This design was run with a modified .lib file in place of the original IHP SG13G2 PDK's. Gate delays, capacitances and power were changed (see the excerpt below), so these are not the results of the original IHP SG13G2. The PDK's .lef, .gds and wire RC files are unchanged.

===== config.mk =====
export PLATFORM = ihp-sg13g2
export DESIGN_NAME = angle_sincos_cordic
export DESIGN_NICKNAME = d
export VERILOG_FILES = /design/src/rtl/angle_sincos_cordic.sv
export SDC_FILE = /design/constraint.sdc
export NUM_CORES = 1
export LEC_CHECK = 0
export BUFFER_PORTS_ARGS = -buffer_cell sg13g2_buf_2
export CAP_MARGIN = 0
export CORE_AREA = 18 18 343 346
export DETAILED_ROUTE_END_ITERATION = 16
export DIE_AREA = 0 0 361 364
export LIB_FILES = /design/modified/sg13g2_stdcell_typ_1p20V_25C.lib
export PLACE_DENSITY_LB_ADDON = 0.15
export RECOVER_POWER = 50
export SLEW_MARGIN = 10
export SYNTH_ARGS = -nofsm -noshare
export SYNTH_HDL_FRONTEND = slang
export SYNTH_SLANG_ARGS = --single-unit

===== constraint.sdc =====
create_clock -name clk -period 5.27 [get_ports clk]
set_input_delay 0.527 -clock clk [delete_from_list [all_inputs] [get_ports clk]]
set_output_delay 0.527 -clock clk [all_outputs]
set_load 0.05 [all_outputs]

===== src/rtl/angle_sincos_cordic.sv =====
`default_nettype none
// ============================================================================
// Module   : angle_sincos_cordic
// Brief    : Iterative CORDIC turning a sprite angle into saturated sin/cos.
// Revision : 1.0
// ============================================================================
module angle_sincos_cordic #(
  parameter int ANGLE_W         = 9,
  parameter int SINCOS_FRACTION = 17,
  parameter int ITER            = 18,
  parameter int GUARD           = 3
) (
  input  logic                         clk,
  input  logic                         resetN,
  input  logic                         start,
  input  logic [ANGLE_W-1:0]           angle,
  output logic                         busy,
  output logic                         done,
  output logic signed [SINCOS_FRACTION:0] sin_val,
  output logic signed [SINCOS_FRACTION:0] cos_val
);

  localparam int XY_W  = SINCOS_FRACTION + GUARD + 2;
  localparam int OUT_W = SINCOS_FRACTION + 1;
  localparam int IT_W  = (ITER > 1) ? $clog2(ITER) : 1;
  // Angle register: a full turn spans 2^Z_W codes, so 45 deg = 2^(Z_W-3).
  // The fine step keeps atan-table rounding well below one output LSB.
  localparam int Z_W   = 22;

  localparam real K_GAIN = 0.6072529;
  localparam logic signed [XY_W-1:0]  X_INIT  =
    XY_W'($rtoi(K_GAIN * (2.0 ** (SINCOS_FRACTION + GUARD)) + 0.5));
  localparam logic signed [OUT_W-1:0] OUT_MAX = OUT_W'(2 ** SINCOS_FRACTION - 1);
  localparam logic signed [XY_W:0]    SAT_MAX = (XY_W + 1)'(2 ** SINCOS_FRACTION - 1);
  localparam logic signed [XY_W:0]    SAT_MIN = -SAT_MAX;
  localparam logic signed [XY_W:0]    RND_BIAS = (XY_W + 1)'(1 << (GUARD - 1));

  typedef enum logic [1:0] {
    S_IDLE   = 2'd0,
    S_ROTATE = 2'd1,
    S_FINISH = 2'd2
  } state_t;

  state_t                    state_q, state_d;
  logic [IT_W-1:0]           iter_q, iter_d;
  logic [1:0]                quad_q, quad_d;
  logic signed [XY_W-1:0]    x_q, x_d;
  logic signed [XY_W-1:0]    y_q, y_d;
  logic signed [Z_W-1:0]     z_q, z_d;
  logic                      busy_q, busy_d;
  logic                      done_q, done_d;
  logic signed [OUT_W-1:0]   sin_q, sin_d;
  logic signed [OUT_W-1:0]   cos_q, cos_d;

  logic signed [XY_W-1:0]    x_sh, y_sh;
  logic signed [Z_W-1:0]     atan_i;
  logic signed [XY_W-1:0]    cos_pre, sin_pre;

  // round(atan(2^-i) * 2^Z_W / (2*pi))
  function automatic logic signed [Z_W-1:0] atan_lut(input logic [IT_W-1:0] i);
    case (int'(i))
      0:       atan_lut = Z_W'(524288);
      1:       atan_lut = Z_W'(309505);
      2:       atan_lut = Z_W'(163534);
      3:       atan_lut = Z_W'(83012);
      4:       atan_lut = Z_W'(41667);
      5:       atan_lut = Z_W'(20854);
      6:       atan_lut = Z_W'(10430);
      7:       atan_lut = Z_W'(5215);
      8:       atan_lut = Z_W'(2608);
      9:       atan_lut = Z_W'(1304);
      10:      atan_lut = Z_W'(652);
      11:      atan_lut = Z_W'(326);
      12:      atan_lut = Z_W'(163);
      13:      atan_lut = Z_W'(81);
      14:      atan_lut = Z_W'(41);
      15:      atan_lut = Z_W'(20);
      16:      atan_lut = Z_W'(10);
      17:      atan_lut = Z_W'(5);
      default: atan_lut = Z_W'(667544 >> i);
    endcase
  endfunction

  // Drop guard bits with round-half-up, clamp symmetrically.
  function automatic logic signed [OUT_W-1:0] round_sat(input logic signed [XY_W-1:0] v);
    logic signed [XY_W:0] t;
    t = {v[XY_W-1], v} + RND_BIAS;
    t = t >>> GUARD;
    if (t > SAT_MAX) begin
      t = SAT_MAX;
    end else if (t < SAT_MIN) begin
      t = SAT_MIN;
    end
    round_sat = OUT_W'(t);
  endfunction

  always_comb begin
    x_sh   = x_q >>> iter_q;
    y_sh   = y_q >>> iter_q;
    atan_i = atan_lut(iter_q);
  end

  always_comb begin
    cos_pre = x_q;
    sin_pre = y_q;
    case (quad_q)
      2'd1: begin cos_pre = -y_q; sin_pre = x_q;  end
      2'd2: begin cos_pre = -x_q; sin_pre = -y_q; end
      2'd3: begin cos_pre = y_q;  sin_pre = -x_q; end
      default: ;
    endcase
  end

  always_comb begin
    state_d = state_q;
    iter_d  = iter_q;
    quad_d  = quad_q;
    x_d     = x_q;
    y_d     = y_q;
    z_d     = z_q;
    busy_d  = busy_q;
    done_d  = 1'b0;
    sin_d   = sin_q;
    cos_d   = cos_q;
    case (state_q)
      S_IDLE: begin
        if (start) begin
          quad_d  = angle[ANGLE_W-1 -: 2];
          x_d     = X_INIT;
          y_d     = '0;
          z_d     = signed'({2'b00, angle[ANGLE_W-3:0], {(Z_W-ANGLE_W){1'b0}}});
          iter_d  = '0;
          busy_d  = 1'b1;
          state_d = S_ROTATE;
        end
      end
      S_ROTATE: begin
        if (!z_q[Z_W-1]) begin
          x_d = x_q - y_sh;
          y_d = y_q + x_sh;
          z_d = z_q - atan_i;
        end else begin
          x_d = x_q + y_sh;
          y_d = y_q - x_sh;
          z_d = z_q + atan_i;
        end
        iter_d = iter_q + 1'b1;
        if (iter_q == IT_W'(ITER - 1)) begin
          state_d = S_FINISH;
        end
      end
      S_FINISH: begin
        cos_d   = round_sat(cos_pre);
        sin_d   = round_sat(sin_pre);
        done_d  = 1'b1;
        busy_d  = 1'b0;
        state_d = S_IDLE;
      end
      default: begin
        state_d = S_IDLE;
        busy_d  = 1'b0;
      end
    endcase
  end

  always_ff @(posedge clk or negedge resetN) begin
    if (!resetN) begin
      state_q <= S_IDLE;
      iter_q  <= '0;
      quad_q  <= '0;
      x_q     <= '0;
      y_q     <= '0;
      z_q     <= '0;
      busy_q  <= 1'b0;
      done_q  <= 1'b0;
      sin_q   <= '0;
      cos_q   <= OUT_MAX;
    end else begin
      state_q <= state_d;
      iter_q  <= iter_d;
      quad_q  <= quad_d;
      x_q     <= x_d;
      y_q     <= y_d;
      z_q     <= z_d;
      busy_q  <= busy_d;
      done_q  <= done_d;
      sin_q   <= sin_d;
      cos_q   <= cos_d;
    end
  end

  assign busy    = busy_q;
  assign done    = done_q;
  assign sin_val = sin_q;
  assign cos_val = cos_q;

endmodule
`default_nettype wire


===== ihp-sg13g2_excerpts/config.mk =====
# Excerpt of ihp-sg13g2/config.mk
# A value set with ?= is a default, which the design's own settings replace.
export DONT_USE_CELLS += \
sg13g2_lgcp_1 \
sg13g2_sighold \
sg13g2_slgcp_1 \
sg13g2_dfrbp_2
export CORE_MARGIN ?= 17.5
export PLACE_DENSITY ?= 0.65
export MIN_ROUTING_LAYER    ?= Metal2
export MAX_ROUTING_LAYER    ?= Metal5

===== ihp-sg13g2_excerpts/tech.lef =====
# Excerpt of ihp-sg13g2/lef/sg13g2_tech.lef
LAYER Metal1
  TYPE ROUTING ;
  DIRECTION HORIZONTAL ;
  PITCH 0.42 ;
  WIDTH 0.16 ;
END Metal1
LAYER Metal2
  TYPE ROUTING ;
  DIRECTION VERTICAL ;
  PITCH 0.48 ;
  WIDTH 0.20 ;
END Metal2
LAYER Metal3
  TYPE ROUTING ;
  DIRECTION HORIZONTAL ;
  PITCH 0.42 ;
  WIDTH 0.20 ;
END Metal3
LAYER Metal4
  TYPE ROUTING ;
  DIRECTION VERTICAL ;
  PITCH 0.48 ;
  WIDTH 0.20 ;
END Metal4
LAYER Metal5
  TYPE ROUTING ;
  DIRECTION HORIZONTAL ;
  PITCH 0.42 ;
  WIDTH 0.20 ;
END Metal5
# Excerpt of ihp-sg13g2/lef/sg13g2_stdcell.lef
SITE CoreSite
  CLASS CORE ;
  SIZE 0.48 BY 3.78 ;
END CoreSite

===== ihp-sg13g2_excerpts/setRC.tcl =====
# Excerpt of ihp-sg13g2/setRC.tcl
# Resistance in kohm and capacitance in pF, per um of wire. Final timing uses extracted values instead.
set_layer_rc -layer Metal2 -resistance 2.53519E-03 -capacitance 1.69121E-04
set_layer_rc -layer Metal3 -resistance 1.54329E-03 -capacitance 1.82832E-04
set_layer_rc -layer Metal4 -resistance 6.31424E-04 -capacitance 1.66454E-04
set_layer_rc -layer Metal5 -resistance 6.84051E-04 -capacitance 8.57431E-05
set_wire_rc -signal -resistance 2.07259E-03 -capacitance 1.73072E-04
set_wire_rc -clock -resistance 2.48603E-03 -capacitance 1.44812E-04

===== ihp-sg13g2_excerpts/modified/cells.lib =====
/* modified .lib (not the original values) */
/* An excerpt, not the whole library; the values are the modified ones that the flow read. It holds,
   for a selection of cell families, the type with the most instances after synthesis of the first
   run. Some cells of the worst setup path after synthesis of the first run are included. Delay
   tables are given for some arcs of that path, cut to the rows and columns near its slews and
   loads. Where several tables fit an arc's edges, the slowest sets its delay; tables that set no
   delay on this path are left out. Further tables are examples, with their first few index points
   only. Everything else is left out. */
/* /design/modified/sg13g2_stdcell_typ_1p20V_25C.lib (modified) */
library (sg13g2_stdcell_typ_1p20V_25C) {
  delay_model : table_lookup;
  capacitive_load_unit (1,pf);
  leakage_power_unit : "1pW";
  time_unit : "1ns";
  voltage_unit : "1V";
  input_threshold_pct_fall : 50;
  input_threshold_pct_rise : 50;
  nom_voltage : 1.2;
  output_threshold_pct_fall : 50;
  output_threshold_pct_rise : 50;
  slew_lower_threshold_pct_fall : 20;
  slew_lower_threshold_pct_rise : 20;
  slew_upper_threshold_pct_fall : 80;
  slew_upper_threshold_pct_rise : 80;
  power_lut_template (POWER_7x7ds1) {
    variable_1 : input_transition_time;
    variable_2 : total_output_net_capacitance;
  }
  lu_table_template (TIMING_DELAY_7x7ds1) {
    variable_1 : input_net_transition;
    variable_2 : total_output_net_capacitance;
  }
  power_lut_template (passive_POWER_7x1ds1) {
    variable_1 : input_transition_time;
  }
  cell (sg13g2_a21oi_1) {
    area : 9.072;
    cell_leakage_power : 105.319;
    pin (Y) {
      direction : "output";
      function : "!((A1*A2)+B1)";
    }
    pin (A1) {
      direction : "input";
      capacitance : 0.00280295;
    }
    pin (A2) {
      direction : "input";
      capacitance : 0.00283603;
    }
    pin (B1) {
      direction : "input";
      capacitance : 0.00267681;
    }
  }
  cell (sg13g2_a221oi_1) {
    area : 14.5152;
    pin (Y) {
      direction : "output";
      function : "!((A1*A2)+(B1*B2)+C1)";
      timing () {
        related_pin : "C1";
        timing_sense : negative_unate;
        timing_type : combinational;
        when : "(!A1 * !A2 * B1 * !B2)";
        cell_rise (TIMING_DELAY_7x7ds1) {
          index_1 ("0.0186, 0.0966");
          index_2 ("0.001, 0.0234");
          values ( \
            "0.0456266, 0.170914", \
            "0.066925, 0.195135" \
          );
        }
      }
    }
    pin (A1) {
      direction : "input";
      capacitance : 0.00275889;
    }
    pin (A2) {
      direction : "input";
      capacitance : 0.0027923;
    }
    pin (B1) {
      direction : "input";
      capacitance : 0.00271981;
    }
    pin (B2) {
      direction : "input";
      capacitance : 0.00280915;
    }
    pin (C1) {
      direction : "input";
      capacitance : 0.00265599;
    }
  }
  cell (sg13g2_and2_1) {
    area : 9.072;
    cell_leakage_power : 187.15;
    pin (X) {
      direction : "output";
      function : "(A*B)";
      timing () {
        related_pin : "A";
        timing_sense : positive_unate;
        timing_type : combinational;
        cell_rise (TIMING_DELAY_7x7ds1) {
          index_1 ("0.0186, 0.0966");
          index_2 ("0.001, 0.0234");
          values ( \
            "0.0702754, 0.143187", \
            "0.104396, 0.17834" \
          );
        }
      }
    }
    pin (A) {
      direction : "input";
      capacitance : 0.00233916;
    }
    pin (B) {
      direction : "input";
      capacitance : 0.00233323;
    }
  }
  cell (sg13g2_buf_1) {
    area : 7.2576;
    cell_leakage_power : 120.246;
    pin (X) {
      direction : "output";
      function : "A";
    }
    pin (A) {
      direction : "input";
      capacitance : 0.00210495;
    }
  }
  cell (sg13g2_buf_8) {
    area : 23.5872;
    pin (X) {
      direction : "output";
      function : "A";
      timing () {
        related_pin : "A";
        timing_sense : positive_unate;
        timing_type : combinational;
        cell_rise (TIMING_DELAY_7x7ds1) {
          index_1 ("0.0186, 0.0966");
          index_2 ("0.001, 0.1872");
          values ( \
            "0.06034, 0.139008", \
            "0.101173, 0.181111" \
          );
        }
      }
    }
    pin (A) {
      direction : "input";
      capacitance : 0.00796618;
    }
  }
  cell (sg13g2_dfrbpq_1) {
    area : 48.9888;
    cell_leakage_power : 781.089;
    pin (Q) {
      direction : "output";
      function : "IQ";
      timing () {
        related_pin : "CLK";
        timing_sense : non_unate;
        timing_type : rising_edge;
        cell_rise (TIMING_DELAY_7x7ds1) {
          index_1 ("0.0186, 0.0966, 0.174");
          index_2 ("0.001, 0.0234, 0.039");
          values ( \
            "0.184448, 0.261436, 0.312549", \
            "0.228782, 0.306448, 0.357698", \
            "0.259071, 0.336595, 0.387832" \
          );
        }
      }
    }
    pin (CLK) {
      direction : "input";
      capacitance : 0.00307434;
      internal_power () {
        rise_power (passive_POWER_7x1ds1) {
          index_1 ("0.0186, 0.0966");
          values ( \
            "0.00894791, 0.00863501" \
          );
        }
      }
    }
    pin (D) {
      direction : "input";
      capacitance : 0.00157578;
    }
    pin (RESET_B) {
      direction : "input";
      capacitance : 0.00564619;
    }
    ff (IQ,IQN) {
      clear : "RESET_B'";
      clocked_on : "CLK";
      next_state : "D";
    }
  }
  cell (sg13g2_inv_1) {
    area : 5.4432;
    cell_leakage_power : 69.9336;
    pin (Y) {
      direction : "output";
      function : "!(A)";
      timing () {
        related_pin : "A";
        timing_sense : negative_unate;
        timing_type : combinational;
        cell_rise (TIMING_DELAY_7x7ds1) {
          index_1 ("0.0186, 0.0966");
          index_2 ("0.001, 0.0234");
          values ( \
            "0.0193308, 0.0798031", \
            "0.0374434, 0.119736" \
          );
        }
      }
    }
    pin (A) {
      direction : "input";
      capacitance : 0.00235131;
    }
  }
  cell (sg13g2_mux2_1) {
    area : 18.144;
    cell_leakage_power : 364.582;
    pin (X) {
      direction : "output";
      function : "(!S*A0)+(S*A1)";
    }
    pin (A0) {
      direction : "input";
      capacitance : 0.00233566;
    }
    pin (A1) {
      direction : "input";
      capacitance : 0.00242307;
    }
    pin (S) {
      direction : "input";
      capacitance : 0.00424226;
    }
  }
  cell (sg13g2_mux4_1) {
    area : 38.1024;
    pin (X) {
      direction : "output";
      function : "(A0*(!S0*!S1))+(A1*(S0*!S1))+(A2*(!S0*S1))+(A3*(S0*S1))";
      timing () {
        related_pin : "S0";
        timing_sense : negative_unate;
        timing_type : combinational;
        when : "(A2 * !A3 * S1)";
        cell_fall (TIMING_DELAY_7x7ds1) {
          index_1 ("0.0966, 0.174, 0.3294");
          index_2 ("0.001, 0.0234");
          values ( \
            "0.257871, 0.346754", \
            "0.285654, 0.37444", \
            "0.326533, 0.415109" \
          );
        }
      }
    }
    pin (A0) {
      direction : "input";
      capacitance : 0.00233722;
    }
    pin (A1) {
      direction : "input";
      capacitance : 0.00231818;
    }
    pin (A2) {
      direction : "input";
      capacitance : 0.00233608;
    }
    pin (A3) {
      direction : "input";
      capacitance : 0.00238796;
    }
    pin (S0) {
      direction : "input";
      capacitance : 0.00692898;
    }
    pin (S1) {
      direction : "input";
      capacitance : 0.00421516;
    }
  }
  cell (sg13g2_nand2_1) {
    area : 7.2576;
    cell_leakage_power : 117.806;
    pin (Y) {
      direction : "output";
      function : "!(A*B)";
    }
    pin (A) {
      direction : "input";
      capacitance : 0.00288593;
    }
    pin (B) {
      direction : "input";
      capacitance : 0.00297812;
    }
  }
  cell (sg13g2_nand4_1) {
    area : 10.8864;
    pin (Y) {
      direction : "output";
      function : "!(A*B*C*D)";
      timing () {
        related_pin : "C";
        timing_sense : negative_unate;
        timing_type : combinational;
        cell_fall (TIMING_DELAY_7x7ds1) {
          index_1 ("0.0186, 0.0966");
          index_2 ("0.001, 0.0234");
          values ( \
            "0.10453, 0.33939", \
            "0.138389, 0.378975" \
          );
        }
      }
    }
    pin (A) {
      direction : "input";
      capacitance : 0.00287103;
    }
    pin (B) {
      direction : "input";
      capacitance : 0.00301034;
    }
    pin (C) {
      direction : "input";
      capacitance : 0.00302907;
    }
    pin (D) {
      direction : "input";
      capacitance : 0.00299934;
    }
  }
  cell (sg13g2_nor2_1) {
    area : 7.2576;
    cell_leakage_power : 81.265;
    pin (Y) {
      direction : "output";
      function : "!(A+B)";
    }
    pin (A) {
      direction : "input";
      capacitance : 0.00304068;
    }
    pin (B) {
      direction : "input";
      capacitance : 0.00291906;
    }
  }
  cell (sg13g2_nor4_1) {
    area : 10.8864;
    pin (Y) {
      direction : "output";
      function : "!(A+B+C+D)";
      timing () {
        related_pin : "C";
        timing_sense : negative_unate;
        timing_type : combinational;
        cell_fall (TIMING_DELAY_7x7ds1) {
          index_1 ("0.0186, 0.0966, 0.174");
          index_2 ("0.001, 0.0234, 0.039");
          values ( \
            "0.021321, 0.0588128, 0.0842121", \
            "0.0432048, 0.093321, 0.120429", \
            "0.0556684, 0.119743, 0.1511" \
          );
        }
      }
    }
    pin (A) {
      direction : "input";
      capacitance : 0.00298675;
    }
    pin (B) {
      direction : "input";
      capacitance : 0.003003;
    }
    pin (C) {
      direction : "input";
      capacitance : 0.00297233;
    }
    pin (D) {
      direction : "input";
      capacitance : 0.00283259;
    }
  }
  cell (sg13g2_o21ai_1) {
    area : 9.072;
    cell_leakage_power : 121.574;
    pin (Y) {
      direction : "output";
      function : "!((A1+A2)*B1)";
      timing () {
        related_pin : "B1";
        timing_sense : negative_unate;
        timing_type : combinational;
        when : "(!A1 * A2)";
        cell_rise (TIMING_DELAY_7x7ds1) {
          index_1 ("0.0186, 0.0966, 0.174");
          index_2 ("0.001, 0.0234, 0.039");
          values ( \
            "0.0251628, 0.0997085, 0.149905", \
            "0.0479923, 0.141366, 0.192654", \
            "0.0600118, 0.176112, 0.231601" \
          );
        }
      }
      internal_power () {
        related_pin : "B1";
        rise_power (POWER_7x7ds1) {
          index_1 ("0.0186, 0.0966");
          index_2 ("0.001, 0.0234");
          values ( \
            "0.00139817, 0.00182217", \
            "0.00127155, 0.00162731" \
          );
        }
      }
    }
    pin (A1) {
      direction : "input";
      capacitance : 0.003911;
    }
    pin (A2) {
      direction : "input";
      capacitance : 0.0038751;
    }
    pin (B1) {
      direction : "input";
      capacitance : 0.00372317;
    }
  }
  cell (sg13g2_or2_1) {
    area : 9.072;
    cell_leakage_power : 172.343;
    pin (X) {
      direction : "output";
      function : "(A+B)";
    }
    pin (A) {
      direction : "input";
      capacitance : 0.00187625;
    }
    pin (B) {
      direction : "input";
      capacitance : 0.00174581;
    }
  }
  cell (sg13g2_or4_1) {
    area : 14.5152;
    pin (X) {
      direction : "output";
      function : "(A+B+C+D)";
      timing () {
        related_pin : "B";
        timing_sense : positive_unate;
        timing_type : combinational;
        cell_fall (TIMING_DELAY_7x7ds1) {
          index_1 ("0.0186, 0.0966, 0.174");
          index_2 ("0.001, 0.0234");
          values ( \
            "0.170445, 0.252163", \
            "0.19538, 0.277245", \
            "0.213998, 0.296436" \
          );
        }
      }
    }
    pin (A) {
      direction : "input";
      capacitance : 0.00196677;
    }
    pin (B) {
      direction : "input";
      capacitance : 0.00189783;
    }
    pin (C) {
      direction : "input";
      capacitance : 0.00187294;
    }
    pin (D) {
      direction : "input";
      capacitance : 0.00181054;
    }
  }
  cell (sg13g2_xnor2_1) {
    area : 14.5152;
    cell_leakage_power : 276.569;
    pin (Y) {
      direction : "output";
      function : "!(A^B)";
      timing () {
        related_pin : "A";
        timing_sense : non_unate;
        timing_type : combinational;
        cell_rise (TIMING_DELAY_7x7ds1) {
          index_1 ("0.0186, 0.0966");
          index_2 ("0.001, 0.0234");
          values ( \
            "0.0636434, 0.218106", \
            "0.0958672, 0.255742" \
          );
        }
      }
      internal_power () {
        related_pin : "B";
        rise_power (POWER_7x7ds1) {
          index_1 ("0.0186, 0.0966");
          index_2 ("0.001, 0.0234");
          values ( \
            "0.0081933, 0.00815925", \
            "0.00784599, 0.00800837" \
          );
        }
      }
    }
    pin (A) {
      direction : "input";
      capacitance : 0.004385;
    }
    pin (B) {
      direction : "input";
      capacitance : 0.00396888;
    }
  }
}

Results with the modified .lib:
[Use of the excerpt's cells after synthesis of the first run]
Cells by type
  o21ai_1: number 250, area of all instances 2268.0 µm²
  buf_1: number 236, area of all instances 1712.8 µm²
  nand2_1: number 226, area of all instances 1640.2 µm²
  nor2_1: number 203, area of all instances 1473.3 µm²
  a21oi_1: number 141, area of all instances 1279.2 µm²
  xnor2_1: number 126, area of all instances 1828.9 µm²
  inv_1: number 121, area of all instances 658.6 µm²
  dfrbpq_1: number 113, area of all instances 5535.7 µm²
  mux2_1: number 81, area of all instances 1469.7 µm²
  and2_1: number 52, area of all instances 471.7 µm²
  mux4_1: number 48, area of all instances 1828.9 µm²
  nand4_1: number 39, area of all instances 424.6 µm²
  or2_1: number 34, area of all instances 308.4 µm²
  a221oi_1: number 29, area of all instances 420.9 µm²
  buf_8: number 11, area of all instances 259.5 µm²
  nor4_1: number 10, area of all instances 108.9 µm²
  or4_1: number 3, area of all instances 43.5 µm²
  types not in the excerpt (18): number 503, area of all instances 5554.7 µm²
  all cells: number 2226, area of all instances 27287.6 µm²

[Slew, load and delay along the worst setup path after synthesis of the first run]
Ideal clock, no wire load.
Start of the path
  path kind: register -> register
  clock arrival at the launching flip-flop: 0.0000 ns
Arc by arc
  dfrbpq_1: pins CLK to Q, transitions rise to rise, slew at the input 0.0000 ns, fanout 1, load capacitance 0.0081 pF, arc delay 0.1982 ns
  buf_8: pins A to X, transitions rise to rise, slew at the input 0.0524 ns, fanout 4, load capacitance 0.0146 pF, arc delay 0.0838 ns
  buf_8: pins A to X, transitions rise to rise, slew at the input 0.0243 ns, fanout 10, load capacitance 0.0493 pF, arc delay 0.0838 ns
  buf_8: pins A to X, transitions rise to rise, slew at the input 0.0410 ns, fanout 10, load capacitance 0.0426 pF, arc delay 0.0897 ns
  buf_1: pins A to X, transitions rise to rise, slew at the input 0.0382 ns, fanout 10, load capacitance 0.0642 pF, arc delay 0.2567 ns
  mux4_1: pins S0 to X, transitions rise to fall, slew at the input 0.2899 ns, fanout 1, load capacitance 0.0023 pF, arc delay 0.3212 ns
  mux4_1: pins A1 to X, transitions fall to fall, slew at the input 0.0454 ns, fanout 1, load capacitance 0.0024 pF, arc delay 0.1949 ns
  mux2_1: pins A1 to X, transitions fall to fall, slew at the input 0.0406 ns, fanout 1, load capacitance 0.0021 pF, arc delay 0.1205 ns
  buf_1: pins A to X, transitions fall to fall, slew at the input 0.0364 ns, fanout 5, load capacitance 0.0170 pF, arc delay 0.1078 ns
  a221oi_1: pins C1 to Y, transitions fall to rise, slew at the input 0.0663 ns, fanout 1, load capacitance 0.0021 pF, arc delay 0.0651 ns
  buf_1: pins A to X, transitions rise to rise, slew at the input 0.0774 ns, fanout 6, load capacitance 0.0172 pF, arc delay 0.1324 ns
  a21oi_1: pins A2 to Y, transitions rise to fall, slew at the input 0.0864 ns, fanout 3, load capacitance 0.0105 pF, arc delay 0.0840 ns
  (+8 left out)
  nand4_1: pins C to Y, transitions rise to fall, slew at the input 0.0943 ns, fanout 1, load capacitance 0.0029 pF, arc delay 0.1574 ns
  nand2_1: pins B to Y, transitions fall to rise, slew at the input 0.1206 ns, fanout 3, load capacitance 0.0090 pF, arc delay 0.1156 ns
  nor4_1: pins C to Y, transitions rise to fall, slew at the input 0.0892 ns, fanout 1, load capacitance 0.0019 pF, arc delay 0.0430 ns
  or4_1: pins B to X, transitions fall to fall, slew at the input 0.0291 ns, fanout 1, load capacitance 0.0021 pF, arc delay 0.1777 ns
  buf_1: pins A to X, transitions fall to fall, slew at the input 0.0368 ns, fanout 4, load capacitance 0.0146 pF, arc delay 0.1017 ns
  o21ai_1: pins B1 to Y, transitions fall to rise, slew at the input 0.0588 ns, fanout 1, load capacitance 0.0023 pF, arc delay 0.0420 ns
  and2_1: pins A to X, transitions rise to rise, slew at the input 0.0599 ns, fanout 2, load capacitance 0.0065 pF, arc delay 0.1064 ns
  a21o_1: pins A1 to X, transitions rise to rise, slew at the input 0.0436 ns, fanout 1, load capacitance 0.0021 pF, arc delay 0.0719 ns
  buf_1: pins A to X, transitions rise to rise, slew at the input 0.0192 ns, fanout 4, load capacitance 0.0131 pF, arc delay 0.0923 ns
  mux2_1: pins S to X, transitions rise to fall, slew at the input 0.0680 ns, fanout 1, load capacitance 0.0022 pF, arc delay 0.1796 ns
  nand2b_1: pins A_N to Y, transitions fall to fall, slew at the input 0.0371 ns, fanout 1, load capacitance 0.0029 pF, arc delay 0.1033 ns
  nand3_1: pins C to Y, transitions fall to rise, slew at the input 0.0574 ns, fanout 1, load capacitance 0.0016 pF, arc delay 0.0637 ns
At the end point
  arrival time: 3.7230 ns
  required time: 5.1227 ns
  path slack: 1.3997 ns

Results with the modified .lib:
==> impl_metrics.tcl, run 1 <==
set metrics [dict create \
    num_vias 15186 \
    ys_seq_area_share_pct 20.29 \
    antenna_found_initial 1 \
    fp.dieH_microns 364 \
    cts_inserted_buffers 49 \
    wl_per_cell_microns 33.44 \
    max_freq_mhz 207.2 \
    dr.first_iter.drc_count 909 \
    clock_skew_ns 0.01729 \
    io_buffers 49 \
    grt_use_total_pct 7.443 \
    coreArea_sq_um 105500 \
    finalCritPeriodShare_pct 91.56 \
    nNetsFinal 2252 \
    drive_gt1_share_pct 3.728 \
    ctsHoldBuffers 0 \
    cts_max_level 5 \
    start_util_pct 25.87 \
    fillCellCount 7389 \
    use_metal2_pct 17.37 \
    critPathMaxFanout 8 \
    final_common_cell "buf_1" \
    post-dp-hpwl_mm 60.94 \
    status "complete, but fails checks" \
    hp-class "reg -> reg" \
    ys_seq_elements 113 \
    layout_common_cells "buf_1, o21ai_1, nand2_1" \
    setup_viol 0 \
    slew_violations 0 \
    min_path_cells 2 \
    ys_warn_count 1 \
    io-pin-count 50 \
    wl_metal2_mm 37.54 \
    clk_latency_ns 0.33 \
    die_w_microns 361 \
    violations "fanout limit" \
    routabilityCongestion 0.4772 \
    top_usage_layer "Metal2" \
    end_kind "register" \
    syn-mean-instance-area_sq_um 12.26 \
    grt_pass1_wl_mm 112.1 \
    hold_viol 0 \
    die_area_sq_um 131400 \
    syn_inst 2226 \
    slew_headroom_pct 79.76 \
    grt_overflow 0 \
    r2r_cells 24 \
    tritoncts "built" \
    period_needed_ns 4.825 \
    cts_sinks 113 \
    whs_endpoint "sin_val[8]" \
    via_per_inst 6.740 \
    drc_errors 0 \
    grt_setup_unrepaired "false" \
    drt-pass1-iter-count 5 \
    area_delta_synth_final_pct 6.482 \
    fin_setup_tns_ns 0 \
    synth_cell_types 35 \
    synth_fp_nets 2238 \
    r2r_end "x_q[20]" \
    tap_cells 0 \
    crit_path_start_kind "register" \
    post_cts_resized 0 \
    tightestPinTransition_ns 0.5074 \
    cap_viol_max_count 0 \
    drtAntennaViolNets 0 \
    drv_fanout 1 \
    dr_wl_metal3_mm 35.61 \
    grt_max_degree 17 \
    cts-root-buf "buf_16" \
    worstSetupPathType "reg -> reg" \
    grtUsagemetal3_pct 12.71 \
    regToRegSetupSlack_ns 0.44 \
    worstHoldStart "sin_val[8]" \
    critPathRequiredTime_ns 5.45 \
    wirelength_mm 75.34 \
    cts_max_path_buffers 3 \
    n_antenna_cell 0 \
    clk_pin_slew_ns 0.03 \
    metal4_usage_pct 0.1551 \
    synth.cell_area_sq_um 27290 \
    grt_pass1_vias 15261 \
    critPathArrivalTime_ns 5.01 \
    wl_metal4_mm 2.168 \
    ys.flop_type "dfrbpq_1" \
    rows 86 \
    reg2reg_from "iter_q[1]" \
]
[metrics by stage]
step	util [%]	hold WS [ns]	cell area (sq um)	setup WS, ns	instances
global placement	25.26	0.3079	26650	0.4375	2184
CTS	27.58	0.3168	29090	0.3321	2248
global route	27.55	0.3123	29060	0.04468	2253
finish	27.55	0.3112	29060	0.4445	2253
floorplan	-	0.3042	27290	1.400	2226
detailed placement	25.26	0.3083	26650	0.3174	2184
[critical path, stage by stage, from the launching register on]
cell	delay, ns
dfrbpq_1	0.27
buf_1	0.22
buf_1	0.26
mux2_1	0.24
mux4_1	0.20
nand2b_1	0.19
and2_1	0.12
a221oi_1	0.10
buf_2	0.14
a21oi_1	0.06
xor2_1	0.20
nand4_1	0.18
and4_1	0.21
nand2_1	0.10
nand4_1	0.26
nand4_1	0.22
nand4_1	0.28
nand4_1	0.15
nand4_1	0.34
nand4_1	0.14
and4_1	0.24
a22oi_1	0.06
or3_1	0.17
mux2_1	0.14
or4_1	0.17
[flip-flops by register name, indices dropped and copies added, names as in the netlist]
name,cells
busy,1
iter_q,5
done,1
sin_val,18
state_q,2
quad_q,2
z_q,22
x_q,22
y_q,22
cos_val,18
[routing by layer]
layer / vias to the layer above / part of all wire (%)
Metal5: - / 0.029
Metal4: 4 / 2.9
Metal3: 331 / 47
Metal2: 7155 / 50
Metal1: 7696 / -
[synthesized netlist by cell type, types with 53 or more instances]
master	number	area, sq um
o21ai_1	250	2268
buf_1	236	1713
nand2_1	226	1640
nor2_1	203	1473
a21oi_1	141	1279
xnor2_1	126	1829
inv_1	121	658.6
dfrbpq_1	113	5536
mux2_1	81	1470
a22oi_1	75	813.6
nor3_1	59	535.2
a21o_1	53	673.1
[cell type report]
type	instances	area, sq um	area share, %
inverter	124	682.2	2.348
clock buffer	64	2440	8.398
multi-input combinational	1679	18390	63.27
timing repair buffer	273	2014	6.931
sequential	113	5536	19.05
[cells by family (layout without fill, tap and decap cells)]
family	after synthesis	after routing	share of synthesized area, %
AOI/OAI and AO/OA	548	548	19.99
xor gates and xnor gates	178	178	9.468
buffers and inverters	434	461	12.34
DFF	113	113	20.29
muxes	129	129	12.09
and+or+nand+nor	824	824	25.83
[worst max-delay path by stage]
| stage | startpoint | cells after the start | slack [ns] | end |
|---|---|---|---|---|
| final | iter_q[1] | 24 | 0.44 | x_q[20] |
| after floorplan | iter_q[0] | 31 | 1.40 | y_q[21] |
| after CTS | iter_q[1] | 22 | 0.33 | x_q[20] |
| after global routing | iter_q[1] | 24 | 0.04 | x_q[20] |
| after detailed placement | iter_q[1] | 22 | 0.32 | x_q[20] |
| after global placement | iter_q[1] | 22 | 0.44 | x_q[20] |
[timing repair]
item,in CTS,in global routing
hold endpoints to repair,0,0
endpoints found under the setup margin,0,5
setup buffers,0,5
Power of run 1 is not shown: default switching activity piles up to over one toggle a cycle in this logic, so the estimate is an artifact.
==> inputs of run 2 (changes only) <==
==> constraint.sdc (replaced) <==
create_clock -name clk -period 5.27 [get_ports clk]
set_input_delay 1.054 -clock clk [delete_from_list [all_inputs] [get_ports clk]]
set_output_delay 1.054 -clock clk [all_outputs]
set_load 0.05 [all_outputs]
Results with the modified .lib:
==> run 2 against run 1 <==
The run still ends with fanout limit unresolved. Sequential share of layout area about the same. Critical endpoint unchanged. Maximum frequency shrank 1.6%. First-iteration DRC count grew 4.5%. Critical path depth fell by 1. Wire length down 0.20%. Final cell count barely moved. Core utilization hardly changed. Register-to-register slack got worse by 0.08 ns. Via count increased by 1.1%. Clock skew grew 0.0057 ns. Sequential cell count stayed put. Count of clock-buffer cells in the layout unchanged.
==> impl_metrics.tcl, run 2 (synthesis gave the netlist of run 1 again) <==
set metrics [dict create \
    status "complete, but fails checks" \
    violations "fanout limit" \
    grt_overflow 0 \
    dpl_cell_area_sq_um 26650 \
    drv_fanout 1 \
    clock_skew_ns 0.02296 \
    cts_sinks 113 \
    antenna_found_initial 0 \
    clk_pin_slew_ns 0.02 \
    drive_gt1_share_pct 3.819 \
    drc_errors 0 \
    drt-pass1-iter-count 5 \
    tritoncts "built" \
    cts-root-buf "buf_16" \
    tap_cells 0 \
    hold_viol 0 \
    cts_max_level 5 \
    cts_max_path_buffers 3 \
    critPathArrivalTime_ns 5.10 \
    post_cts_resized 0 \
    max_freq_mhz 203.9 \
    io-pin-count 50 \
    area_delta_synth_final_pct 6.449 \
    critPathSlowestCell "nand4_1" \
    cp_top_family "simple AND/OR/NAND/NOR gates" \
    n_antenna_cell 0 \
    cp_common_cell "nand4_1" \
    slew_headroom_pct 75.91 \
    layout_setup_ws_ns 0.3667 \
    dr.first_iter.drc_count 950 \
    ctsHoldBuffers 0 \
    cts_inserted_buffers 49 \
    coreArea_sq_um 105500 \
    tightestPinTransition_ns 0.6041 \
    grt_pass1_wl_mm 112.1 \
    post-dp-hpwl_mm 61.15 \
    cap_viol_max_count 0 \
    die_w_microns 361 \
    die_area_sq_um 131400 \
    nNetsFinal 2251 \
    grt_setup_unrepaired "false" \
    fillCellCount 7378 \
    fin_setup_tns_ns 0 \
    io_buffers 49 \
    slew_violations 0 \
    grt_max_degree 17 \
    cp_slowest_stage_delay_ns 0.38 \
    drtAntennaViolNets 0 \
    rows 86 \
    cp_num_buf_inv 2 \
    hp-class "reg -> reg" \
    period_needed_ns 4.903 \
    crit_path_start_kind "register" \
    pre_cts_ws_ns 0.3903 \
    num_vias 15347 \
    critPathMaxFanout 8 \
    reg_top3 "x_q (22), y_q (22), z_q (22)" \
    fp.dieH_microns 364 \
    multi_input_area_sq_um 18390 \
    routabilityCongestion 0.4726 \
    fin_util_pct 27.54 \
    via_per_inst 6.815 \
    wl_per_cell_microns 33.39 \
    end_kind "register" \
    final_common_cell "buf_1" \
    worstSetupPathType "reg -> reg" \
    wirelength_mm 75.19 \
    clk_latency_ns 0.34 \
    setup_viol 0 \
    critPathRequiredTime_ns 5.47 \
    crit_chain "buf_1, buf_1, mux2_1, mux4_1, nand2b_1, and2_1, a221oi_1, a21oi_1, xor2_1, nand4_1, and4_1, nand2_1, nand4_1, nand4_1, nand4_1, nand4_1, nand4_1, nand4_1, and4_1, a22oi_1, or3_1, mux2_1, or4_1" \
    start_util_pct 25.87 \
    final_area_sq_um 29050 \
    finalCritPeriodShare_pct 93.04 \
    seqCellArea_sq_um 5536 \
    grt_use_total_pct 7.446 \
    layout_common_cells "buf_1, o21ai_1, nand2_1" \
    grt_pass1_vias 15252 \
    cts_setup_buffers 0 \
]
==> run 2: metrics by stage <==
step	hold slack, ns	cells
floorplan	0.3042	2226
global placement	0.3064	2185
detailed placement	0.3059	2185
CTS	0.3148	2249
global route	0.3216	2252
finish	0.3120	2252
==> run 2: final timing paths <==
| check | startpoint | end | slack [ns] | cells after the start |
|---|---|---|---|---|
| max in group asynchronous | resetN | sin_val[8] | 2.77 | 5 |
| max | iter_q[1] | x_q[20] | 0.37 | 23 |
| max reg2reg | iter_q[1] | x_q[20] | 0.37 | 23 |
| min | sin_val[10] | sin_val[10] | 0.31 | 2 |
| min in group asynchronous | resetN | z_q[10] | 1.15 | 1 |
| min reg2reg | sin_val[10] | sin_val[10] | 0.31 | 2 |
==> run 2: worst register-to-register path, stage by stage (launching register included) <==
cell and delay [ns]:
dfrbpq_1 0.27, buf_1 0.22, buf_1 0.26, mux2_1 0.25
mux4_1 0.20, nand2b_1 0.19, and2_1 0.13, a221oi_1 0.29
a21oi_1 0.11, xor2_1 0.19, nand4_1 0.17, and4_1 0.20
nand2_1 0.08, nand4_1 0.25, nand4_1 0.22, nand4_1 0.28
nand4_1 0.15, nand4_1 0.38, nand4_1 0.16, and4_1 0.23
a22oi_1 0.06, or3_1 0.17, mux2_1 0.14, or4_1 0.17
==> run 2: area by class of cell <==
| cell class | count | area share, % |
|---|---|---|
| inverters | 124 | 2.355 |
| clock buffers | 64 | 8.400 |
| multi-input cells | 1679 | 63.29 |
| repair buffers | 272 | 6.895 |
| flip-flops and latches | 113 | 19.06 |
==> run 2: per-layer routing <==
layer   vias to the layer above  wire length, microns  track usage [%]  part of all wire, %
Metal5                        -                    27                0                0.036
Metal4                        4                  2541           0.1389                  3.4
Metal3                      370                 35930            12.88                   48
Metal2                     7273                 36700            17.19                   49
Metal1                     7700                     -                -                    -
Power of run 2 is left out for the same reason.
==> inputs of run 3 (changes only) <==
--- a/config.mk
+++ b/config.mk
@@ -13,6 +13,7 @@
 export LIB_FILES = /design/modified/sg13g2_stdcell_typ_1p20V_25C.lib
 export PLACE_DENSITY_LB_ADDON = 0.15
 export RECOVER_POWER = 50
+export REMOVE_ABC_BUFFERS = 1
 export SLEW_MARGIN = 10
 export SYNTH_ARGS = -nofsm -noshare
 export SYNTH_HDL_FRONTEND = slang
==> constraint.sdc (replaced) <==
create_clock -name clk -period 5.3 [get_ports clk]
set_input_delay 1.06 -clock clk [delete_from_list [all_inputs] [get_ports clk]]
set_output_delay 1.06 -clock clk [all_outputs]
set_load 0.05 [all_outputs]
Results with the modified .lib:
==> run 3 against run 2 <==
The run still ends with fanout limit unresolved. Largest cell class unchanged. Global-route usage decreased by 0.39 points. Worst hold slack got worse by 0.0079 ns. Final cell count increased by 0.13%. Critical path depth increased by 2. Setup slack improved by 0.036 ns. First-iteration DRC count decreased by 14%. Count of clock-buffer cells in the layout unchanged. Die area unchanged. Via count decreased by 2.5%. Critical path type unchanged. Cell area about the same. Clock skew decreased by 0.0088 ns. Non-clock buffer count increased by 3.
==> impl_metrics.tcl, run 3 (synthesis gave the netlist of run 1 again) <==
set metrics [dict create \
    layout_common_cells "buf_1, o21ai_1, nand2_1" \
    cts_inserted_buffers 49 \
    end_kind "register" \
    max_freq_mhz 204.2 \
    nNetsFinal 2254 \
    min_path_cells 2 \
    drive_gt1_share_pct 3.814 \
    wl_per_cell_microns 31.61 \
    status "complete, but fails checks" \
    crit_start "iter_q[1]" \
    drt-pass1-iter-count 4 \
    rows 86 \
    drtAntennaViolNets 0 \
    slew_violations 0 \
    grt_max_degree 17 \
    regToRegSetupSlack_ns 0.40 \
    r2r_cells 25 \
    worst-path-stages 25 \
    final_common_cell "buf_1" \
    worstHoldStart "busy" \
    fp.dieH_microns 364 \
    dr_wl_metal3_mm 32.29 \
    clk_latency_ns 0.33 \
    grt_overflow 0 \
    dr.first_iter.drc_count 821 \
    drc_errors 0 \
    ctsHoldBuffers 0 \
    wirelength_mm 71.28 \
    slew_headroom_pct 74.94 \
    via_per_inst 6.636 \
    cts_max_level 5 \
    routed.top_layer "Metal5" \
    coreArea_sq_um 105500 \
    reg_top3 "x_q (22), y_q (22), z_q (22)" \
    cap_viol_max_count 0 \
    hold_viol 0 \
    cts_max_path_buffers 3 \
    cp_slowest_stage_delay_ns 0.40 \
    worstSetupPathType "reg -> reg" \
    routabilityCongestion 0.4676 \
    grt_pass1_vias 15016 \
    violations "fanout limit" \
    setup_viol 0 \
    clk_pin_slew_ns 0.03 \
    crit_path_start_kind "register" \
    wl_metal4_mm 1.995 \
    post_cts_resized 0 \
    tightestPinTransition_ns 0.6283 \
    critPathSlowestCell "mux4_1" \
    die_w_microns 361 \
    io_buffers 49 \
    cts_setup_buffers 0 \
    antenna_found_initial 0 \
    critPathMaxFanout 8 \
    start_util_pct 25.87 \
    cts-root-buf "buf_16" \
    wl_metal2_mm 36.98 \
    whs_endpoint "busy" \
    clock_skew_ns 0.01418 \
    tritoncts "built" \
    fin_setup_tns_ns 0 \
    reg2reg_from "iter_q[1]" \
    tap_cells 0 \
    cp_top_family "simple AND/OR/NAND/NOR gates" \
    die_area_sq_um 131400 \
    period_needed_ns 4.897 \
    hp-class "reg -> reg" \
    grt_pass1_wl_mm 107.9 \
    cp_common_cell "nand4_1" \
    grt_use_total_pct 7.058 \
    num_vias 14964 \
    critPathArrivalTime_ns 5.08 \
    post-dp-hpwl_mm 57.40 \
    area_delta_synth_final_pct 6.549 \
    finalCritPeriodShare_pct 92.40 \
    drv_fanout 1 \
    io-pin-count 50 \
    n_antenna_cell 0 \
    cp_num_buf_inv 5 \
    cts_sinks 113 \
    r2r_end "x_q[20]" \
    critPathRequiredTime_ns 5.48 \
]
## run 3: changes by cell type in the layout (fill, tap and decap cells not counted)
cell,delta
buf_4,+1
buf_1,+3
buf_2,-1
## run 3: routing by layer
layer	vias up	GRT usage (%)
Metal1	7688	-
Metal2	6979	17.06
Metal3	295	11.60
Metal4	2	0.1325
Metal5	-	0
## run 3: how the worst max path moves through the flow
stage,to,slack [ns]
after floorplan,x_q[20],-0.18
after global placement,x_q[20],0.30
after detailed placement,x_q[20],0.23
after CTS,x_q[20],0.21
after global routing,x_q[20],-0.04
final,x_q[20],0.40
## run 3: metrics by stage
stage	hold WS [ns]	utilization, %	instances	worst slack (ns)	area, sq um
2_1_floorplan	0.3043	-	1916	-0.1766	24610
3_3_place_gp	0.2987	25.29	2188	0.3036	26680
3_5_place_dp	0.3025	25.29	2188	0.2269	26680
4_1_cts	0.3110	27.60	2252	0.2149	29120
5_1_grt	0.3262	27.57	2255	-0.03790	29080
6_report	0.3041	27.57	2255	0.4030	29080
## run 3: layout make-up
cell class | instances | area, sq um
clock buffers | 64 | 2440
repair buffers | 275 | 2030
flip-flops and latches | 113 | 5536
fillers | 7383 | 76400
multi-input cells | 1679 | 18390
inverters | 124 | 684.0
## run 3: worst register-to-register path, stage delays in order, from the launching register on
cell,delay [ns]
dfrbpq_1,0.37
buf_1,0.21
buf_1,0.24
buf_1,0.28
mux4_1,0.40
a21o_1,0.12
a21o_1,0.09
a221oi_1,0.21
a21oi_1,0.11
xor2_1,0.22
nand4_1,0.19
and4_1,0.20
nand2_1,0.08
nand4_1,0.24
nand4_1,0.24
nand4_1,0.17
buf_2,0.14
nand4_1,0.08
nand4_1,0.17
buf_4,0.15
nand4_1,0.06
and4_1,0.24
a22oi_1,0.07
or3_1,0.17
mux2_1,0.14
or4_1,0.17
Power of run 3 is left out for the same reason.
